Note: the PDK is modified. The flow below ran on IHP SG13G2 with a modified .lib file, in which the cells' delays, pin capacitances and power were randomly rescaled. The results are therefore not those of the original IHP SG13G2. The other PDK files (.lef, .gds, wire RC) are unchanged.

File: src/rtl/decoder_seq_onehot_if.sv
// Command/status bundle for decoder_seq_onehot: command fields, valid/ready handshake,
// one-hot output and progress flags.
interface decoder_seq_onehot_if #(
    parameter int unsigned SEL_W = 3,
    parameter int unsigned CNT_W = 8
);
    localparam int unsigned OUT_W = 2 ** SEL_W;

    logic             en;
    logic [1:0]       mode;
    logic [SEL_W-1:0] sel;
    logic [CNT_W-1:0] pulse_len;
    logic [SEL_W-1:0] scan_last;
    logic             sel_valid;
    logic             sel_ready;
    logic [OUT_W-1:0] y;
    logic             busy;
    logic             done;

    modport master (
        output en, mode, sel, pulse_len, scan_last, sel_valid,
        input  sel_ready, y, busy, done
    );

    modport slave (
        input  en, mode, sel, pulse_len, scan_last, sel_valid,
        output sel_ready, y, busy, done
    );
endinterface

File: src/rtl/decoder_seq_onehot.sv
// Registered binary-to-one-hot decoder with STATIC hold, timed PULSE and dwell-stepped SCAN
// modes, driven through a valid/ready command interface.
module decoder_seq_onehot #(
    parameter int unsigned SEL_W = 3,
    parameter int unsigned CNT_W = 8
) (
    input logic                 clk,
    input logic                 rst_n,
    decoder_seq_onehot_if.slave bus
);
    localparam int unsigned OUT_W = 2 ** SEL_W;

    typedef enum logic [1:0] {StIdle, StHold, StPulse, StScan} state_e;

    state_e           state_q, state_d;
    logic [SEL_W-1:0] idx_q, idx_d;
    logic [SEL_W-1:0] last_q, last_d;
    logic [CNT_W-1:0] cnt_q, cnt_d;
    logic [CNT_W-1:0] dwell_q, dwell_d;
    logic [OUT_W-1:0] y_q, y_d;
    logic             busy_q, busy_d;
    logic             done_q, done_d;
    logic             accept;
    logic [CNT_W-1:0] len_m1;

    assign accept = bus.sel_valid && !busy_q;
    // Counters hold "cycles remaining minus one", so a zero length collapses to one cycle.
    assign len_m1 = (bus.pulse_len == '0) ? '0 : bus.pulse_len - CNT_W'(1);

    always_comb begin
        state_d = state_q;
        idx_d   = idx_q;
        last_d  = last_q;
        cnt_d   = cnt_q;
        dwell_d = dwell_q;
        busy_d  = busy_q;
        done_d  = 1'b0;
        unique case (state_q)
            StIdle, StHold: begin
                if (accept) begin
                    idx_d   = bus.sel;
                    last_d  = bus.scan_last;
                    cnt_d   = len_m1;
                    dwell_d = len_m1;
                    unique case (bus.mode)
                        2'b01: begin
                            state_d = StPulse;
                            busy_d  = 1'b1;
                        end
                        2'b10: begin
                            state_d = StScan;
                            busy_d  = 1'b1;
                        end
                        default: state_d = StHold;
                    endcase
                end
            end
            StPulse: begin
                if (cnt_q == '0) begin
                    state_d = StIdle;
                    busy_d  = 1'b0;
                    done_d  = 1'b1;
                end else begin
                    cnt_d = cnt_q - CNT_W'(1);
                end
            end
            StScan: begin
                if (cnt_q != '0) begin
                    cnt_d = cnt_q - CNT_W'(1);
                end else if (idx_q == last_q) begin
                    state_d = StIdle;
                    busy_d  = 1'b0;
                    done_d  = 1'b1;
                end else begin
                    // Natural SEL_W-bit overflow gives the OUT_W-1 -> 0 wrap.
                    idx_d = idx_q + SEL_W'(1);
                    cnt_d = dwell_q;
                end
            end
            default: state_d = StIdle;
        endcase
        y_d = (bus.en && state_d != StIdle) ? (OUT_W'(1) << idx_d) : '0;
    end

    always_ff @(posedge clk) begin
        if (!rst_n) begin
            state_q <= StIdle;
            idx_q   <= '0;
            last_q  <= '0;
            cnt_q   <= '0;
            dwell_q <= '0;
            y_q     <= '0;
            busy_q  <= 1'b0;
            done_q  <= 1'b0;
        end else begin
            state_q <= state_d;
            idx_q   <= idx_d;
            last_q  <= last_d;
            cnt_q   <= cnt_d;
            dwell_q <= dwell_d;
            y_q     <= y_d;
            busy_q  <= busy_d;
            done_q  <= done_d;
        end
    end

    assign bus.y         = y_q;
    assign bus.busy      = busy_q;
    assign bus.done      = done_q;
    assign bus.sel_ready = !busy_q;
endmodule

File: src/flat_wrapper.sv
// flat-port wrapper written by rule: the top's interface ports become plain ports
module decoder_seq_onehot_flat 
#(
    parameter int unsigned SEL_W = 3,
    parameter int unsigned CNT_W = 8
)
  (clk, rst_n, bus_en, bus_mode, bus_sel, bus_pulse_len, bus_scan_last, bus_sel_valid, bus_sel_ready, bus_y, bus_busy, bus_done);
  decoder_seq_onehot_if #(.SEL_W(SEL_W), .CNT_W(CNT_W)) bus_i ();
  input logic clk;
  input logic rst_n;
  input wire logic [$bits(bus_i.en)-1:0] bus_en;
  input wire logic [$bits(bus_i.mode)-1:0] bus_mode;
  input wire logic [$bits(bus_i.sel)-1:0] bus_sel;
  input wire logic [$bits(bus_i.pulse_len)-1:0] bus_pulse_len;
  input wire logic [$bits(bus_i.scan_last)-1:0] bus_scan_last;
  input wire logic [$bits(bus_i.sel_valid)-1:0] bus_sel_valid;
  output wire logic [$bits(bus_i.sel_ready)-1:0] bus_sel_ready;
  output wire logic [$bits(bus_i.y)-1:0] bus_y;
  output wire logic [$bits(bus_i.busy)-1:0] bus_busy;
  output wire logic [$bits(bus_i.done)-1:0] bus_done;
  assign bus_i.en = bus_en;
  assign bus_i.mode = bus_mode;
  assign bus_i.sel = bus_sel;
  assign bus_i.pulse_len = bus_pulse_len;
  assign bus_i.scan_last = bus_scan_last;
  assign bus_i.sel_valid = bus_sel_valid;
  assign bus_sel_ready = bus_i.sel_ready;
  assign bus_y = bus_i.y;
  assign bus_busy = bus_i.busy;
  assign bus_done = bus_i.done;
  decoder_seq_onehot #(.SEL_W(SEL_W), .CNT_W(CNT_W)) u_core (.clk(clk), .rst_n(rst_n), .bus(bus_i));
endmodule
File: config.mk
export PLATFORM = ihp-sg13g2
export DESIGN_NAME = decoder_seq_onehot_flat
export DESIGN_NICKNAME = d
export VERILOG_FILES = /design/src/rtl/decoder_seq_onehot_if.sv /design/src/rtl/decoder_seq_onehot.sv /design/src/flat_wrapper.sv
export SDC_FILE = /design/constraint.sdc
export NUM_CORES = 1
export LEC_CHECK = 0
export BUFFER_PORTS_ARGS = -buffer_cell sg13g2_buf_1
export CELL_PAD_IN_SITES_DETAIL_PLACEMENT = 0
export CELL_PAD_IN_SITES_GLOBAL_PLACEMENT = 2
export CORE_ASPECT_RATIO = 0.6
export CORE_MARGIN = 20
export CORE_UTILIZATION = 41
export CTS_BUF_LIST = sg13g2_buf_2
export CTS_CLUSTER_DIAMETER = 30
export DETAILED_ROUTE_END_ITERATION = 8
export LIB_FILES = /design/modified/sg13g2_stdcell_typ_1p20V_25C.lib
export PLACE_DENSITY_LB_ADDON = 0.25
export REMOVE_ABC_BUFFERS = 1
export SLEW_MARGIN = 20
export SYNTH_ARGS = -nofsm -noshare
export SYNTH_HDL_FRONTEND = slang
export SYNTH_SLANG_ARGS = --single-unit
File: constraint.sdc
create_clock -name clk -period 3 [get_ports clk]
set_input_delay 0.3 -clock clk [delete_from_list [all_inputs] [get_ports clk]]
set_output_delay 0.3 -clock clk [all_outputs]
set_load 0.01 [all_outputs]
File: ihp-sg13g2_excerpts/config.mk
# Some lines of ihp-sg13g2/config.mk
# The design's config.mk overrides what is set with ?=.
export DONT_USE_CELLS += \
sg13g2_lgcp_1 \
sg13g2_sighold \
sg13g2_slgcp_1 \
sg13g2_dfrbp_2
export CORE_MARGIN ?= 17.5
export PLACE_DENSITY ?= 0.65
export MIN_ROUTING_LAYER    ?= Metal2
export MAX_ROUTING_LAYER    ?= Metal5
File: ihp-sg13g2_excerpts/tech.lef
# Some lines of ihp-sg13g2/lef/sg13g2_tech.lef
LAYER Metal2
  TYPE ROUTING ;
  DIRECTION VERTICAL ;
  PITCH 0.48 ;
  WIDTH 0.20 ;
END Metal2
LAYER Metal3
  TYPE ROUTING ;
  DIRECTION HORIZONTAL ;
  PITCH 0.42 ;
  WIDTH 0.20 ;
END Metal3
LAYER Metal4
  TYPE ROUTING ;
  DIRECTION VERTICAL ;
  PITCH 0.48 ;
  WIDTH 0.20 ;
END Metal4
LAYER Metal5
  TYPE ROUTING ;
  DIRECTION HORIZONTAL ;
  PITCH 0.42 ;
  WIDTH 0.20 ;
END Metal5
# Some lines of ihp-sg13g2/lef/sg13g2_stdcell.lef
SITE CoreSite
  CLASS CORE ;
  SIZE 0.48 BY 3.78 ;
END CoreSite
File: ihp-sg13g2_excerpts/setRC.tcl
# Some lines of ihp-sg13g2/setRC.tcl
# kohm/um and pF/um, for estimates until the routed wires are extracted.
set_layer_rc -layer Metal2 -resistance 2.53519E-03 -capacitance 1.69121E-04
set_layer_rc -layer Metal3 -resistance 1.54329E-03 -capacitance 1.82832E-04
set_layer_rc -layer Metal4 -resistance 6.31424E-04 -capacitance 1.66454E-04
set_layer_rc -layer Metal5 -resistance 6.84051E-04 -capacitance 8.57431E-05
set_wire_rc -signal -resistance 2.07259E-03 -capacitance 1.73072E-04
set_wire_rc -clock -resistance 2.48603E-03 -capacitance 1.44812E-04
File: ihp-sg13g2_excerpts/modified/cells.lib
/* modified .lib: these are not the original PDK's values */
/* An excerpt, not the whole library; the values are the modified ones that the flow read. Cells:
   for some kinds of gate, the type with the most instances after synthesis of the first run. It
   also covers part of the worst setup path after synthesis of the first run. Delay tables are given
   for some arcs of that path, cut to the rows and columns near its slews and loads. Where several
   tables fit an arc's edges, the slowest sets its delay; tables that set no delay on this path are
   left out. Further tables are examples, with their first few index points only. Everything else is
   left out. */
/* /design/modified/sg13g2_stdcell_typ_1p20V_25C.lib (modified) */
library (sg13g2_stdcell_typ_1p20V_25C) {
  delay_model : table_lookup;
  capacitive_load_unit (1,pf);
  leakage_power_unit : "1pW";
  time_unit : "1ns";
  voltage_unit : "1V";
  nom_voltage : 1.2;
  power_lut_template (POWER_7x7ds1) {
    variable_1 : input_transition_time;
    variable_2 : total_output_net_capacitance;
  }
  lu_table_template (TIMING_DELAY_7x7ds1) {
    variable_1 : input_net_transition;
    variable_2 : total_output_net_capacitance;
  }
  power_lut_template (passive_POWER_7x1ds1) {
    variable_1 : input_transition_time;
  }
  cell (sg13g2_a21oi_1) {
    area : 9.072;
    cell_leakage_power : 53.8042;
    pin (Y) {
      direction : "output";
      function : "!((A1*A2)+B1)";
    }
    pin (A1) {
      direction : "input";
      capacitance : 0.00313448;
    }
    pin (A2) {
      direction : "input";
      capacitance : 0.00317147;
    }
    pin (B1) {
      direction : "input";
      capacitance : 0.00299342;
    }
  }
  cell (sg13g2_a221oi_1) {
    area : 14.5152;
    pin (Y) {
      direction : "output";
      function : "!((A1*A2)+(B1*B2)+C1)";
      timing () {
        related_pin : "A2";
        timing_sense : negative_unate;
        timing_type : combinational;
        when : "(A1 * B1 * !B2 * !C1)";
        cell_rise (TIMING_DELAY_7x7ds1) {
          index_1 ("0.3294, 0.6408");
          index_2 ("0.001, 0.0234");
          values ( \
            "0.246279, 0.511113", \
            "0.296955, 0.59855" \
          );
        }
      }
    }
    pin (A1) {
      direction : "input";
      capacitance : 0.00308521;
    }
    pin (A2) {
      direction : "input";
      capacitance : 0.00312257;
    }
    pin (B1) {
      direction : "input";
      capacitance : 0.00304151;
    }
    pin (B2) {
      direction : "input";
      capacitance : 0.00314141;
    }
    pin (C1) {
      direction : "input";
      capacitance : 0.00297014;
    }
  }
  cell (sg13g2_and2_1) {
    area : 9.072;
    cell_leakage_power : 52.2918;
    pin (X) {
      direction : "output";
      function : "(A*B)";
      timing () {
        related_pin : "A";
        timing_sense : positive_unate;
        timing_type : combinational;
        cell_rise (TIMING_DELAY_7x7ds1) {
          index_1 ("0.0186, 0.0966, 0.174");
          index_2 ("0.001, 0.0234");
          values ( \
            "0.0669605, 0.136433", \
            "0.0994721, 0.169927", \
            "0.120807, 0.192097" \
          );
        }
      }
    }
    pin (A) {
      direction : "input";
      capacitance : 0.00345788;
    }
    pin (B) {
      direction : "input";
      capacitance : 0.00344912;
    }
  }
  cell (sg13g2_buf_4) {
    area : 14.5152;
    cell_leakage_power : 172.051;
    pin (X) {
      direction : "output";
      function : "A";
      timing () {
        related_pin : "A";
        timing_sense : positive_unate;
        timing_type : combinational;
        cell_rise (TIMING_DELAY_7x7ds1) {
          index_1 ("0.0186, 0.0966");
          index_2 ("0.001, 0.0936, 0.156");
          values ( \
            "0.120467, 0.249002, 0.32384", \
            "0.191355, 0.321902, 0.39635" \
          );
        }
      }
    }
    pin (A) {
      direction : "input";
      capacitance : 0.00466471;
    }
  }
  cell (sg13g2_dfrbpq_1) {
    area : 48.9888;
    cell_leakage_power : 393.097;
    pin (Q) {
      direction : "output";
      function : "IQ";
      timing () {
        related_pin : "CLK";
        timing_sense : non_unate;
        timing_type : rising_edge;
        cell_fall (TIMING_DELAY_7x7ds1) {
          index_1 ("0.0186, 0.0966, 0.174");
          index_2 ("0.001, 0.0234");
          values ( \
            "0.195942, 0.26558", \
            "0.243705, 0.313503", \
            "0.275815, 0.345576" \
          );
        }
      }
    }
    pin (CLK) {
      direction : "input";
      capacitance : 0.0026035;
      internal_power () {
        rise_power (passive_POWER_7x1ds1) {
          index_1 ("0.0186, 0.0966, 0.174");
          values ( \
            "0.0128143, 0.0123662, 0.0123968" \
          );
        }
      }
    }
    pin (D) {
      direction : "input";
      capacitance : 0.00133444;
    }
    pin (RESET_B) {
      direction : "input";
      capacitance : 0.00478146;
    }
    ff (IQ,IQN) {
      clear : "RESET_B'";
      clocked_on : "CLK";
      next_state : "D";
    }
  }
  cell (sg13g2_inv_1) {
    area : 5.4432;
    cell_leakage_power : 23.9412;
    pin (Y) {
      direction : "output";
      function : "!(A)";
      timing () {
        related_pin : "A";
        timing_sense : negative_unate;
        timing_type : combinational;
        cell_rise (TIMING_DELAY_7x7ds1) {
          index_1 ("0.0186, 0.0966");
          index_2 ("0.001, 0.0234");
          values ( \
            "0.0271454, 0.112064", \
            "0.0525801, 0.16814" \
          );
        }
      }
    }
    pin (A) {
      direction : "input";
      capacitance : 0.00295347;
    }
  }
  cell (sg13g2_mux2_1) {
    area : 18.144;
    cell_leakage_power : 199.535;
    pin (X) {
      direction : "output";
      function : "(!S*A0)+(S*A1)";
      timing () {
        related_pin : "A0";
        timing_sense : positive_unate;
        timing_type : combinational;
        cell_rise (TIMING_DELAY_7x7ds1) {
          index_1 ("0.0186, 0.0966");
          index_2 ("0.001, 0.0234");
          values ( \
            "0.0777625, 0.147273", \
            "0.112718, 0.182556" \
          );
        }
      }
    }
    pin (A0) {
      direction : "input";
      capacitance : 0.00264152;
    }
    pin (A1) {
      direction : "input";
      capacitance : 0.00274038;
    }
    pin (S) {
      direction : "input";
      capacitance : 0.00479779;
    }
  }
  cell (sg13g2_nand2_1) {
    area : 7.2576;
    cell_leakage_power : 59.3093;
    pin (Y) {
      direction : "output";
      function : "!(A*B)";
    }
    pin (A) {
      direction : "input";
      capacitance : 0.00305909;
    }
    pin (B) {
      direction : "input";
      capacitance : 0.00315681;
    }
  }
  cell (sg13g2_nand3_1) {
    area : 9.072;
    pin (Y) {
      direction : "output";
      function : "!(A*B*C)";
      timing () {
        related_pin : "B";
        timing_sense : negative_unate;
        timing_type : combinational;
        cell_rise (TIMING_DELAY_7x7ds1) {
          index_1 ("0.0186, 0.0966");
          index_2 ("0.001, 0.0234");
          values ( \
            "0.0463734, 0.14616", \
            "0.0895638, 0.214184" \
          );
        }
      }
    }
    pin (A) {
      direction : "input";
      capacitance : 0.00305256;
    }
    pin (B) {
      direction : "input";
      capacitance : 0.00319006;
    }
    pin (C) {
      direction : "input";
      capacitance : 0.00315792;
    }
  }
  cell (sg13g2_nand3b_1) {
    area : 12.7008;
    pin (Y) {
      direction : "output";
      function : "!(!A_N*B*C)";
      timing () {
        related_pin : "B";
        timing_sense : negative_unate;
        timing_type : combinational;
        cell_fall (TIMING_DELAY_7x7ds1) {
          index_1 ("0.174, 0.3294");
          index_2 ("0.001, 0.0234");
          values ( \
            "0.153885, 0.403553", \
            "0.190421, 0.48783" \
          );
        }
      }
    }
    pin (A_N) {
      direction : "input";
      capacitance : 0.00235591;
    }
    pin (B) {
      direction : "input";
      capacitance : 0.00315148;
    }
    pin (C) {
      direction : "input";
      capacitance : 0.00316923;
    }
  }
  cell (sg13g2_nor2_1) {
    area : 7.2576;
    cell_leakage_power : 38.974;
    pin (Y) {
      direction : "output";
      function : "!(A+B)";
      internal_power () {
        related_pin : "B";
        rise_power (POWER_7x7ds1) {
          index_1 ("0.0186, 0.0966, 0.174");
          index_2 ("0.001, 0.0234, 0.039");
          values ( \
            "0.00212556, 0.00252312, 0.00252551", \
            "0.00204618, 0.0022821, 0.0023159", \
            "0.00219281, 0.00226105, 0.00227917" \
          );
        }
      }
    }
    pin (A) {
      direction : "input";
      capacitance : 0.00319271;
    }
    pin (B) {
      direction : "input";
      capacitance : 0.00306501;
    }
  }
  cell (sg13g2_nor3_1) {
    area : 9.072;
    pin (Y) {
      direction : "output";
      function : "!(A+B+C)";
      timing () {
        related_pin : "B";
        timing_sense : negative_unate;
        timing_type : combinational;
        cell_fall (TIMING_DELAY_7x7ds1) {
          index_1 ("0.0966, 0.174");
          index_2 ("0.001, 0.0234");
          values ( \
            "0.0894038, 0.198698", \
            "0.114931, 0.255515" \
          );
        }
      }
    }
    pin (A) {
      direction : "input";
      capacitance : 0.00316153;
    }
    pin (B) {
      direction : "input";
      capacitance : 0.00317337;
    }
    pin (C) {
      direction : "input";
      capacitance : 0.0030437;
    }
  }
  cell (sg13g2_nor4_2) {
    area : 21.7728;
    pin (Y) {
      direction : "output";
      function : "!(A+B+C+D)";
      timing () {
        related_pin : "A";
        timing_sense : negative_unate;
        timing_type : combinational;
        cell_rise (TIMING_DELAY_7x7ds1) {
          index_1 ("0.0186, 0.0966, 0.174");
          index_2 ("0.001, 0.0468, 0.078");
          values ( \
            "0.179038, 0.621644, 0.918495", \
            "0.220023, 0.663513, 0.961431", \
            "0.246836, 0.694963, 0.993219" \
          );
        }
      }
    }
    pin (A) {
      direction : "input";
      capacitance : 0.00604682;
    }
    pin (B) {
      direction : "input";
      capacitance : 0.00600302;
    }
    pin (C) {
      direction : "input";
      capacitance : 0.00595566;
    }
    pin (D) {
      direction : "input";
      capacitance : 0.00581067;
    }
  }
  cell (sg13g2_o21ai_1) {
    area : 9.072;
    cell_leakage_power : 63.32;
    pin (Y) {
      direction : "output";
      function : "!((A1+A2)*B1)";
      timing () {
        related_pin : "A1";
        timing_sense : negative_unate;
        timing_type : combinational;
        cell_rise (TIMING_DELAY_7x7ds1) {
          index_1 ("0.0186, 0.0966");
          index_2 ("0.001, 0.0234");
          values ( \
            "0.110288, 0.368985", \
            "0.157325, 0.422453" \
          );
        }
      }
      internal_power () {
        related_pin : "B1";
        rise_power (POWER_7x7ds1) {
          index_1 ("0.0186, 0.0966");
          index_2 ("0.001, 0.0234, 0.039");
          values ( \
            "0.00245112, 0.00319442, 0.00318338", \
            "0.00222914, 0.00285281, 0.00290921" \
          );
        }
      }
    }
    pin (A1) {
      direction : "input";
      capacitance : 0.00401214;
    }
    pin (A2) {
      direction : "input";
      capacitance : 0.00397531;
    }
    pin (B1) {
      direction : "input";
      capacitance : 0.00381946;
    }
  }
  cell (sg13g2_or4_2) {
    area : 16.3296;
    cell_leakage_power : 112.256;
    pin (X) {
      direction : "output";
      function : "(A+B+C+D)";
      timing () {
        related_pin : "A";
        timing_sense : positive_unate;
        timing_type : combinational;
        cell_rise (TIMING_DELAY_7x7ds1) {
          index_1 ("0.0186, 0.0966");
          index_2 ("0.001, 0.0468, 0.078");
          values ( \
            "0.120458, 0.237672, 0.306424", \
            "0.190803, 0.308405, 0.3771" \
          );
        }
      }
    }
    pin (A) {
      direction : "input";
      capacitance : 0.0025936;
    }
    pin (B) {
      direction : "input";
      capacitance : 0.00252008;
    }
    pin (C) {
      direction : "input";
      capacitance : 0.00248813;
    }
    pin (D) {
      direction : "input";
      capacitance : 0.00240184;
    }
  }
  cell (sg13g2_tiehi) {
    area : 7.2576;
    cell_leakage_power : 26.7104;
    pin (L_HI) {
      direction : "output";
      function : "1";
    }
  }
  cell (sg13g2_xnor2_1) {
    area : 14.5152;
    cell_leakage_power : 79.8545;
    pin (Y) {
      direction : "output";
      function : "!(A^B)";
      timing () {
        related_pin : "A";
        timing_sense : non_unate;
        timing_type : combinational;
        cell_rise (TIMING_DELAY_7x7ds1) {
          index_1 ("0.0186, 0.0966");
          index_2 ("0.001, 0.0234, 0.039");
          values ( \
            "0.0805062, 0.275894, 0.408994", \
            "0.121268, 0.323503, 0.457141" \
          );
        }
      }
    }
    pin (A) {
      direction : "input";
      capacitance : 0.00562179;
    }
    pin (B) {
      direction : "input";
      capacitance : 0.00508831;
    }
  }
}
Results with the modified .lib:
Use of the excerpt's cells after synthesis of the first run:

Cells by type
* dfrbpq_1: number 34, total area 1665.6 um^2
* nor2_1: number 30, total area 217.7 um^2
* o21ai_1: number 26, total area 235.9 um^2
* a21oi_1: number 24, total area 217.7 um^2
* nand2_1: number 23, total area 166.9 um^2
* nor3_1: number 20, total area 181.4 um^2
* and2_1: number 7, total area 63.5 um^2
* nand3_1: number 7, total area 63.5 um^2
* buf_4: number 5, total area 72.6 um^2
* xnor2_1: number 5, total area 72.6 um^2
* inv_1: number 5, total area 27.2 um^2
* a221oi_1: number 3, total area 43.5 um^2
* nand3b_1: number 2, total area 25.4 um^2
* nor4_2: number 1, total area 21.8 um^2
* mux2_1: number 1, total area 18.1 um^2
* or4_2: number 1, total area 16.3 um^2
* tiehi: number 1, total area 7.3 um^2
* other types (19): number 44, total area 477.1 um^2
* all cells: number 239, total area 3594.3 um^2

Cell delays on the worst setup path before layout of the first run:

Ideal clock, no wire load.

* path kind: register to register
* launch clock arrival: 0.0000 ns

Arcs
* dfrbpq_1: pins CLK -> Q, edge in and out rise -> fall, input slew 0.0000 ns, fanout 6, load 0.0210 pF, cell delay 0.2467 ns, arrival at the output 0.2467 ns
* nor4_2: pins A -> Y, edge in and out fall -> rise, input slew 0.0912 ns, fanout 5, load 0.0166 pF, cell delay 0.3681 ns, arrival at the output 0.6149 ns
* nand3b_1: pins B -> Y, edge in and out rise -> fall, input slew 0.3231 ns, fanout 6, load 0.0212 pF, cell delay 0.4556 ns, arrival at the output 1.0705 ns
* a221oi_1: pins A2 -> Y, edge in and out fall -> rise, input slew 0.3604 ns, fanout 2, load 0.0096 pF, cell delay 0.3539 ns, arrival at the output 1.4244 ns
* a21oi_2: pins A2 -> Y, edge in and out rise -> fall, input slew 0.2539 ns, fanout 3, load 0.0092 pF, cell delay 0.1520 ns, arrival at the output 1.5765 ns
* nand3_1: pins B -> Y, edge in and out fall -> rise, input slew 0.0908 ns, fanout 4, load 0.0126 pF, cell delay 0.1502 ns, arrival at the output 1.7267 ns
* nor3_1: pins B -> Y, edge in and out rise -> fall, input slew 0.1705 ns, fanout 1, load 0.0013 pF, cell delay 0.1159 ns, arrival at the output 1.8426 ns

* data arrival time: 1.8426 ns
* data required time: 2.8079 ns
* path slack: 0.9654 ns

Results with the modified .lib:
==> results of run 1 <==
==> sequential cells by signal (all words and copies together), names as in the netlist <==
register and cells:
u_core.idx_q 3, u_core.cnt_q 8, u_core.last_q 3, u_core.bus.y 8
u_core.bus.busy 1, u_core.bus.done 1, u_core.dwell_q 8, u_core.state_q 2
==> Yosys cell counts (all sizes together) <==
master / n / area share
dfrbpq: 34 / 0.46
nor2: 30 / 0.061
a21oi: 26 / 0.069
o21ai: 26 / 0.066
nand2: 24 / 0.049
nor3: 21 / 0.055
buf: 11 / 0.033
and2: 7 / 0.018
nand2b: 7 / 0.018
nand3: 7 / 0.018
nor2b: 6 / 0.015
and3: 5 / 0.018
inv: 5 / 0.0076
xnor2: 5 / 0.020
nor4: 4 / 0.015
a221oi: 3 / 0.012
a21o: 2 / 0.0071
a22oi: 2 / 0.0060
and4: 2 / 0.0086
nand3b: 2 / 0.0071
nand4: 2 / 0.0061
or2: 2 / 0.0056
or4: 2 / 0.0086
mux2: 1 / 0.0050
or3: 1 / 0.0035
tiehi: 1 / 0.0020
xor2: 1 / 0.0040
==> through the flow <==
stage / hold WS [ns] / total power [uW]
CTS: 0.04943 / 1258
global placement: 0.4072 / 1055
floorplan: 0.3712 / 975.2
global route: 0.03934 / 1311
detailed placement: 0.4074 / 1055
finish: 0.06794 / 1254
==> path summary, 6_finish.rpt <==
check | cells after the start | startpoint | endpoint | slack [ns]
setup reg to reg | 6 | u_core.cnt_q[3] | u_core.cnt_q[4] | 0.32
setup / recovery | 6 | u_core.cnt_q[3] | u_core.cnt_q[4] | 0.32
hold / removal | 3 | bus_scan_last[2] | u_core.last_q[2] | 0.07
hold reg to reg | 2 | u_core.dwell_q[4] | u_core.dwell_q[4] | 0.44
==> power by group through the flow <==
stage	registers [uW]	clock network, uW	logic [uW]
2_1_floorplan	807	0	168
3_3_place_gp	809	0	246
3_5_place_dp	810	0	245
4_1_cts	789	222	247
5_1_grt	792	242	277
6_report	789	217	248
==> cells by family after synthesis <==
logic type	Yosys count	share of synthesized area
AND/OR/NAND/NOR	122	0.3054
AO/OA/AOI/OAI	59	0.1595
flip-flops	34	0.4634
buffers and inverters	16	0.04038
XOR/XNOR	6	0.02423
multiplexers	1	0.005048
other	1	0.002019
==> area by class of cell <==
type	instances	area [um2]	share of cell area
inverter	5	27.22	0.006556
multi-input combinational	188	1776	0.4279
clock inverter	6	32.66	0.007867
clock buffer	9	81.65	0.01967
timing repair buffer	44	321.1	0.07736
sequential	34	1666	0.4012
tie	34	246.8	0.05944
==> worst register-to-register path, stage delays in order, from the launching register on <==
cell and delay [ns]:
dfrbpq_1 0.33, nor4_2 0.47, nand3b_1 0.56, a21oi_2 0.25, o21ai_1 0.51, o21ai_1 0.28, a21oi_1 0.14
==> per-layer routing <==
layer | up-vias | global-route usage
Metal1 | 982 | -
Metal2 | 830 | 0.1160
Metal3 | 15 | 0.1161
Metal4 | 0 | 0
Metal5 | - | 0
==> reports/qor.txt, run 1 <==
OUTCOME
--------------------------------------------------------------------------------------------------------
Outcome ................................................................................... finished, final reports clean

CRITICAL PATH
--------------------------------------------------------------------------------------------------------
CP delay by family, top ................................................................... compound AO/OA/AOI/OAI gates
Sequence of cells on the critical path .................................................... nor4_2, nand3b_1, a21oi_2, o21ai_1, o21ai_1, a21oi_1
Critical setup path kind .................................................................. register to register
Max FO, Critical Path .....................................................................            8
Slowest library cell on the worst path ....................................................     nand3b_1
Worst endpoint data arrival time ..........................................................      3.01 ns
Capturing element type of the critical path ...............................................     register
Maximum cell stage delay along the critical path ..........................................      0.55 ns
Most used cell, CP ........................................................................      o21ai_1
Kind of start point of the critical path ..................................................     register
Number of buffer and inverter instances along the worst setup path ........................            0
Required arrival time at the worst endpoint ...............................................      3.33 ns

SYNTHESIS
--------------------------------------------------------------------------------------------------------
Warning count from the yosys run ..........................................................            1
Number of distinct standard cells referenced by the synthesized netlist ...................           36
Post-synthesis instance total .............................................................          239
Proportion of synthesized chip area in sequential cells ...................................       0.4634
Mean Syn Cell Area ........................................................................    15.04 um2
Flop and latch count out of synthesis .....................................................           34
Netlist area before placement .............................................................     3594 um2

GLOBAL ROUTE
--------------------------------------------------------------------------------------------------------
First-pass GRT wire length ................................................................     11.74 mm
Pin count of the biggest net entering global routing ......................................            9
Grt ovf ...................................................................................            0
Via count of the first global-routing pass ................................................         2007
GRT Overall Usage .........................................................................      0.05821
Antenna violations before repair ..........................................................            0

FLOORPLANNING
--------------------------------------------------------------------------------------------------------
Floorplan row count .......................................................................           18
Effective utilization at floorplan ........................................................       0.4385
Die Outline Area ..........................................................................    18100 um2
Horizontal extent of the die ..............................................................     160.9 um
Core Area .................................................................................     8197 um2
Top-level port count ......................................................................           31
Number of well taps .......................................................................            0
Die extent in y ...........................................................................     112.5 um

TIMING
--------------------------------------------------------------------------------------------------------
Max-fanout violation count ................................................................            0
RSZ-0062 raised after global routing ......................................................           no
Actual slew at the worst max-slew pin .....................................................    0.8235 ns
Final setup viols .........................................................................            0
Worst slew margin relative to its limit ...................................................       0.6716
Crit path time final ......................................................................     2.685 ns
Post-route worst setup slack ..............................................................    0.3152 ns
Post-route clock period utilization .......................................................       0.8949
Max-slew violations .......................................................................            0
Max frequency .............................................................................    372.5 MHz
Maximum clock skew at final layout ........................................................   0.02723 ns
Final hold violation count ................................................................            0
Total Neg Setup Slack .....................................................................         0 ns

DETAILED ROUTING
--------------------------------------------------------------------------------------------------------
Number of violations reported at the end of detailed-routing iteration 0 ..................           86
Post-detailed-route DRC marker count ......................................................            0
Ratio of routed vias to standard cells ....................................................        5.709
Number of optimization iterations in the first detailed-route pass ........................            4
Total Metal3 wirelength after detailed routing ............................................     4.198 mm
Topmost layer with routed signal wires ....................................................       Metal4
Metal2 Routed Length ......................................................................     3.010 mm
ANT nets after route ......................................................................            0
Total number of vias ......................................................................         1827
Routed wire length per instance ...........................................................     22.85 um
Total detailed-routing wirelength .........................................................     7.311 mm
Wire length on Metal4 .....................................................................       102 um

CLOCKING
--------------------------------------------------------------------------------------------------------
Post-CTS setup-driven buffer insertion count ..............................................            0
Count of instances resized after the clock tree is built ..................................            0
Post-CTS clock slew at the launch and capture registers of the worst setup and hold paths .      0.10 ns
Number of buffers on the longest clock path ...............................................            2
CTS HTree Levels ..........................................................................            3
Num Clock Sinks ...........................................................................           34
Hold buffer count at cts ..................................................................            0
Root cell of the clock tree ...............................................................        buf_2
CTS tree ..................................................................................         done
Total clock buffers created by CTS ........................................................            9
Clock latency on the worst-skew pair ......................................................      0.50 ns

POWER AND IR DROP
--------------------------------------------------------------------------------------------------------
Logic gate share of total power ...........................................................        0.198
Share of total power in the clock network .................................................        0.173
Cell Pwr Density .......................................................................... 302.1 nW/um2
Part of the power in registers ............................................................        0.629
Power spent charging and discharging nets .................................................     279.4 uW
Cell internal pwr .........................................................................     974.6 uW
Leakage power total .......................................................................    0.1271 uW
Maximum vdd drop ..........................................................................     5.189 mV
Sw Ratio ..................................................................................       0.2228

CELLS AND AREA
--------------------------------------------------------------------------------------------------------
Top library cells by usage in the layout, fill and taps aside ............................. buf_1, dfrbpq_1, tiehi
Number of nets in the finished design .....................................................          336
Final design utilization ..................................................................       0.5064
Number of diodes added for antenna fixing .................................................            0
Final instance area .......................................................................     4151 um2
Final standard cell count with taps included and fillers excluded .........................          320
Most common cell after layout, fill and taps aside ........................................        buf_1
Fraction of layout instances using a drive strength above 1 ...............................      0.05625
Filler instances ..........................................................................          508
Layout Area Growth over Synthesis .........................................................       15.50%

PLACED DESIGN
--------------------------------------------------------------------------------------------------------
HPWL reported at the end of detailed placement ............................................     5.827 mm
Post-DP Area ..............................................................................     4037 um2
Weighted congestion at the end of routability-driven global placement .....................       0.5131
# port buffers ............................................................................           30
Worst slack at placement ..................................................................    0.3831 ns
Number of placed instances with taps included .............................................          305

WORST HOLD PATH
--------------------------------------------------------------------------------------------------------
Min-delay worst type ...................................................................... input pin to register

RUN
--------------------------------------------------------------------------------------------------------
Number of maximum-capacitance constraint violations .......................................            0

(Power assumes the default switching activity.)
==> run 2: changes to the inputs <==
--- a/config.mk
+++ b/config.mk
@@ -10,7 +10,7 @@
 export CELL_PAD_IN_SITES_GLOBAL_PLACEMENT = 2
 export CORE_ASPECT_RATIO = 0.6
 export CORE_MARGIN = 20
-export CORE_UTILIZATION = 41
+export CORE_UTILIZATION = 38
 export CTS_BUF_LIST = sg13g2_buf_2
 export CTS_CLUSTER_DIAMETER = 30
 export DETAILED_ROUTE_END_ITERATION = 8
==> constraint.sdc (replaced) <==
create_clock -name clk -period 2.9 [get_ports clk]
set_input_delay 0.29 -clock clk [delete_from_list [all_inputs] [get_ports clk]]
set_output_delay 0.29 -clock clk [all_outputs]
set_load 0.01 [all_outputs]
Results with the modified .lib:
==> reports/qor.txt, run 2 (same netlist as run 1, synthesis figures left out) <==
TIMING
--------------------------------------------------------------------------------------------------------
Actual slew at the worst max-slew pin .....................................................    0.6191 ns
Crit path time final ......................................................................     2.565 ns
Post-route worst setup slack ..............................................................    0.3347 ns
Max-slew violations .......................................................................            0
Max frequency .............................................................................    389.8 MHz
Post-route clock period utilization .......................................................       0.8846
RSZ-0062 raised after global routing ......................................................           no
Worst slew margin relative to its limit ...................................................       0.7531
Maximum clock skew at final layout ........................................................   0.02220 ns
Max-fanout violation count ................................................................            0
Final hold violation count ................................................................            0
Total Neg Setup Slack .....................................................................         0 ns
Final setup viols .........................................................................            0

CELLS AND AREA
--------------------------------------------------------------------------------------------------------
Most common cell after layout, fill and taps aside ........................................        buf_1
Top library cells by usage in the layout, fill and taps aside ............................. buf_1, dfrbpq_1, tiehi
Area of the multi-input gates .............................................................     1776 um2
Layout Area Growth over Synthesis .........................................................       16.10%
Filler instances ..........................................................................          574
FF/Latch Area .............................................................................     1666 um2
Number of diodes added for antenna fixing .................................................            0
Fraction of layout instances using a drive strength above 1 ...............................      0.05901
Number of nets in the finished design .....................................................          338

CRITICAL PATH
--------------------------------------------------------------------------------------------------------
Maximum cell stage delay along the critical path ..........................................      0.65 ns
Reg-to-reg slack, setup ...................................................................      0.33 ns
Number of buffer and inverter instances along the worst setup path ........................            0
Kind of start point of the critical path ..................................................     register
Max FO, Critical Path .....................................................................            6
CP delay by family, top ................................................................... compound AO/OA/AOI/OAI gates
Required arrival time at the worst endpoint ...............................................      3.21 ns
Sequence of cells on the critical path .................................................... nor4_2, nand3b_1, a221oi_1, o21ai_1, a21oi_1
Worst endpoint data arrival time ..........................................................      2.88 ns
Slowest library cell on the worst path ....................................................     a221oi_1
Critical setup path kind .................................................................. register to register
Capturing element type of the critical path ...............................................     register

CLOCKING
--------------------------------------------------------------------------------------------------------
Clock latency on the worst-skew pair ......................................................      0.49 ns
Total clock buffers created by CTS ........................................................            9
Num Clock Sinks ...........................................................................           34
CTS HTree Levels ..........................................................................            3
CTS tree ..................................................................................         done
Post-CTS setup-driven buffer insertion count ..............................................            0
Root cell of the clock tree ...............................................................        buf_2
Count of instances resized after the clock tree is built ..................................            0
Post-CTS clock slew at the launch and capture registers of the worst setup and hold paths .      0.10 ns
Number of buffers on the longest clock path ...............................................            2
Hold buffer count at cts ..................................................................            0

DETAILED ROUTING
--------------------------------------------------------------------------------------------------------
Number of optimization iterations in the first detailed-route pass ........................            4
Routed wire length per instance ...........................................................     22.75 um
Ratio of routed vias to standard cells ....................................................        5.581
Post-detailed-route DRC marker count ......................................................            0
Number of violations reported at the end of detailed-routing iteration 0 ..................           52
Total number of vias ......................................................................         1797
Total detailed-routing wirelength .........................................................     7.327 mm
ANT nets after route ......................................................................            0

GLOBAL ROUTE
--------------------------------------------------------------------------------------------------------
First-pass GRT wire length ................................................................     11.54 mm
Antenna violations before repair ..........................................................            0
Grt ovf ...................................................................................            0
Via count of the first global-routing pass ................................................         1937
GRT Overall Usage .........................................................................      0.05465
Pin count of the biggest net entering global routing ......................................            9

PLACED DESIGN
--------------------------------------------------------------------------------------------------------
Worst slack at placement ..................................................................    0.3119 ns
# port buffers ............................................................................           30
HPWL reported at the end of detailed placement ............................................     5.849 mm
Weighted congestion at the end of routability-driven global placement .....................       0.5010

FLOORPLANNING
--------------------------------------------------------------------------------------------------------
Horizontal extent of the die ..............................................................     165.6 um
Effective utilization at floorplan ........................................................       0.3995
Floorplan row count .......................................................................           19
Top-level port count ......................................................................           31
Die extent in y ...........................................................................     115.3 um
Core Area .................................................................................     8998 um2
Number of well taps .......................................................................            0
Die Outline Area ..........................................................................    19090 um2

POWER AND IR DROP
--------------------------------------------------------------------------------------------------------
Leakage power total .......................................................................    0.1492 uW
Cell Pwr Density .......................................................................... 313.0 nW/um2
Total Power ...............................................................................      1306 uW
Maximum vdd drop ..........................................................................     4.288 mV

OUTCOME
--------------------------------------------------------------------------------------------------------
Outcome ................................................................................... finished, final reports clean

WORST HOLD PATH
--------------------------------------------------------------------------------------------------------
Min-delay worst type ...................................................................... input pin to register

RUN
--------------------------------------------------------------------------------------------------------
Number of maximum-capacitance constraint violations .......................................            0

[run 2: layout make-up]
cell class	instances	share of cell area
clock buffer	9	0.01957
clock inverter	6	0.007826
inverter	5	0.006522
multi-input combinational	188	0.4257
sequential	34	0.3991
tie	34	0.05913
timing repair buffer	46	0.08217
[run 2: worst min-delay path: cells and delay by family]
kind,cells,cell delay [ns]
buffers and inverters,1,0.09
and+or+nand+nor,1,0.06
AOI/OAI and AO/OA,1,0.06
[run 2: final timing paths]
path / endpoint / depth (start not counted) / from
worst max-delay path: u_core.cnt_q[4] / 5 / u_core.cnt_q[3]
worst min register to register: u_core.last_q[2] / 2 / u_core.last_q[2]
worst max register to register: u_core.cnt_q[4] / 5 / u_core.cnt_q[3]
worst min-delay path: u_core.last_q[2] / 3 / bus_scan_last[2]
[run 2: report_power, final]
part / switching [uW] / internal [uW]
sequential: 26.7 / 790
combinational: 149 / 115
clock: 116 / 110
total: 291 / 1010
[run 2: routing by layer]
layer / global-route usage / routed length (um) / vias to the layer above / part of all wire
Metal1: - / - / 988 / -
Metal2: 0.09922 / 3072 / 805 / 0.42
Metal3: 0.1168 / 4239 / 4 / 0.58
Metal4: 0 / 15 / 0 / 0.0020
Metal5: 0 / 0 / - / 0
[run 2: per-stage QoR]
step	utilization	instances	instance area (um2)	hold slack [ns]
floorplan	-	261	3716	0.3712
global placement	0.4479	304	4030	0.4124
detailed placement	0.4487	305	4037	0.4161
CTS	0.4614	320	4151	0.02777
global route	0.4638	322	4173	0.007529
finish	0.4638	322	4173	0.05143
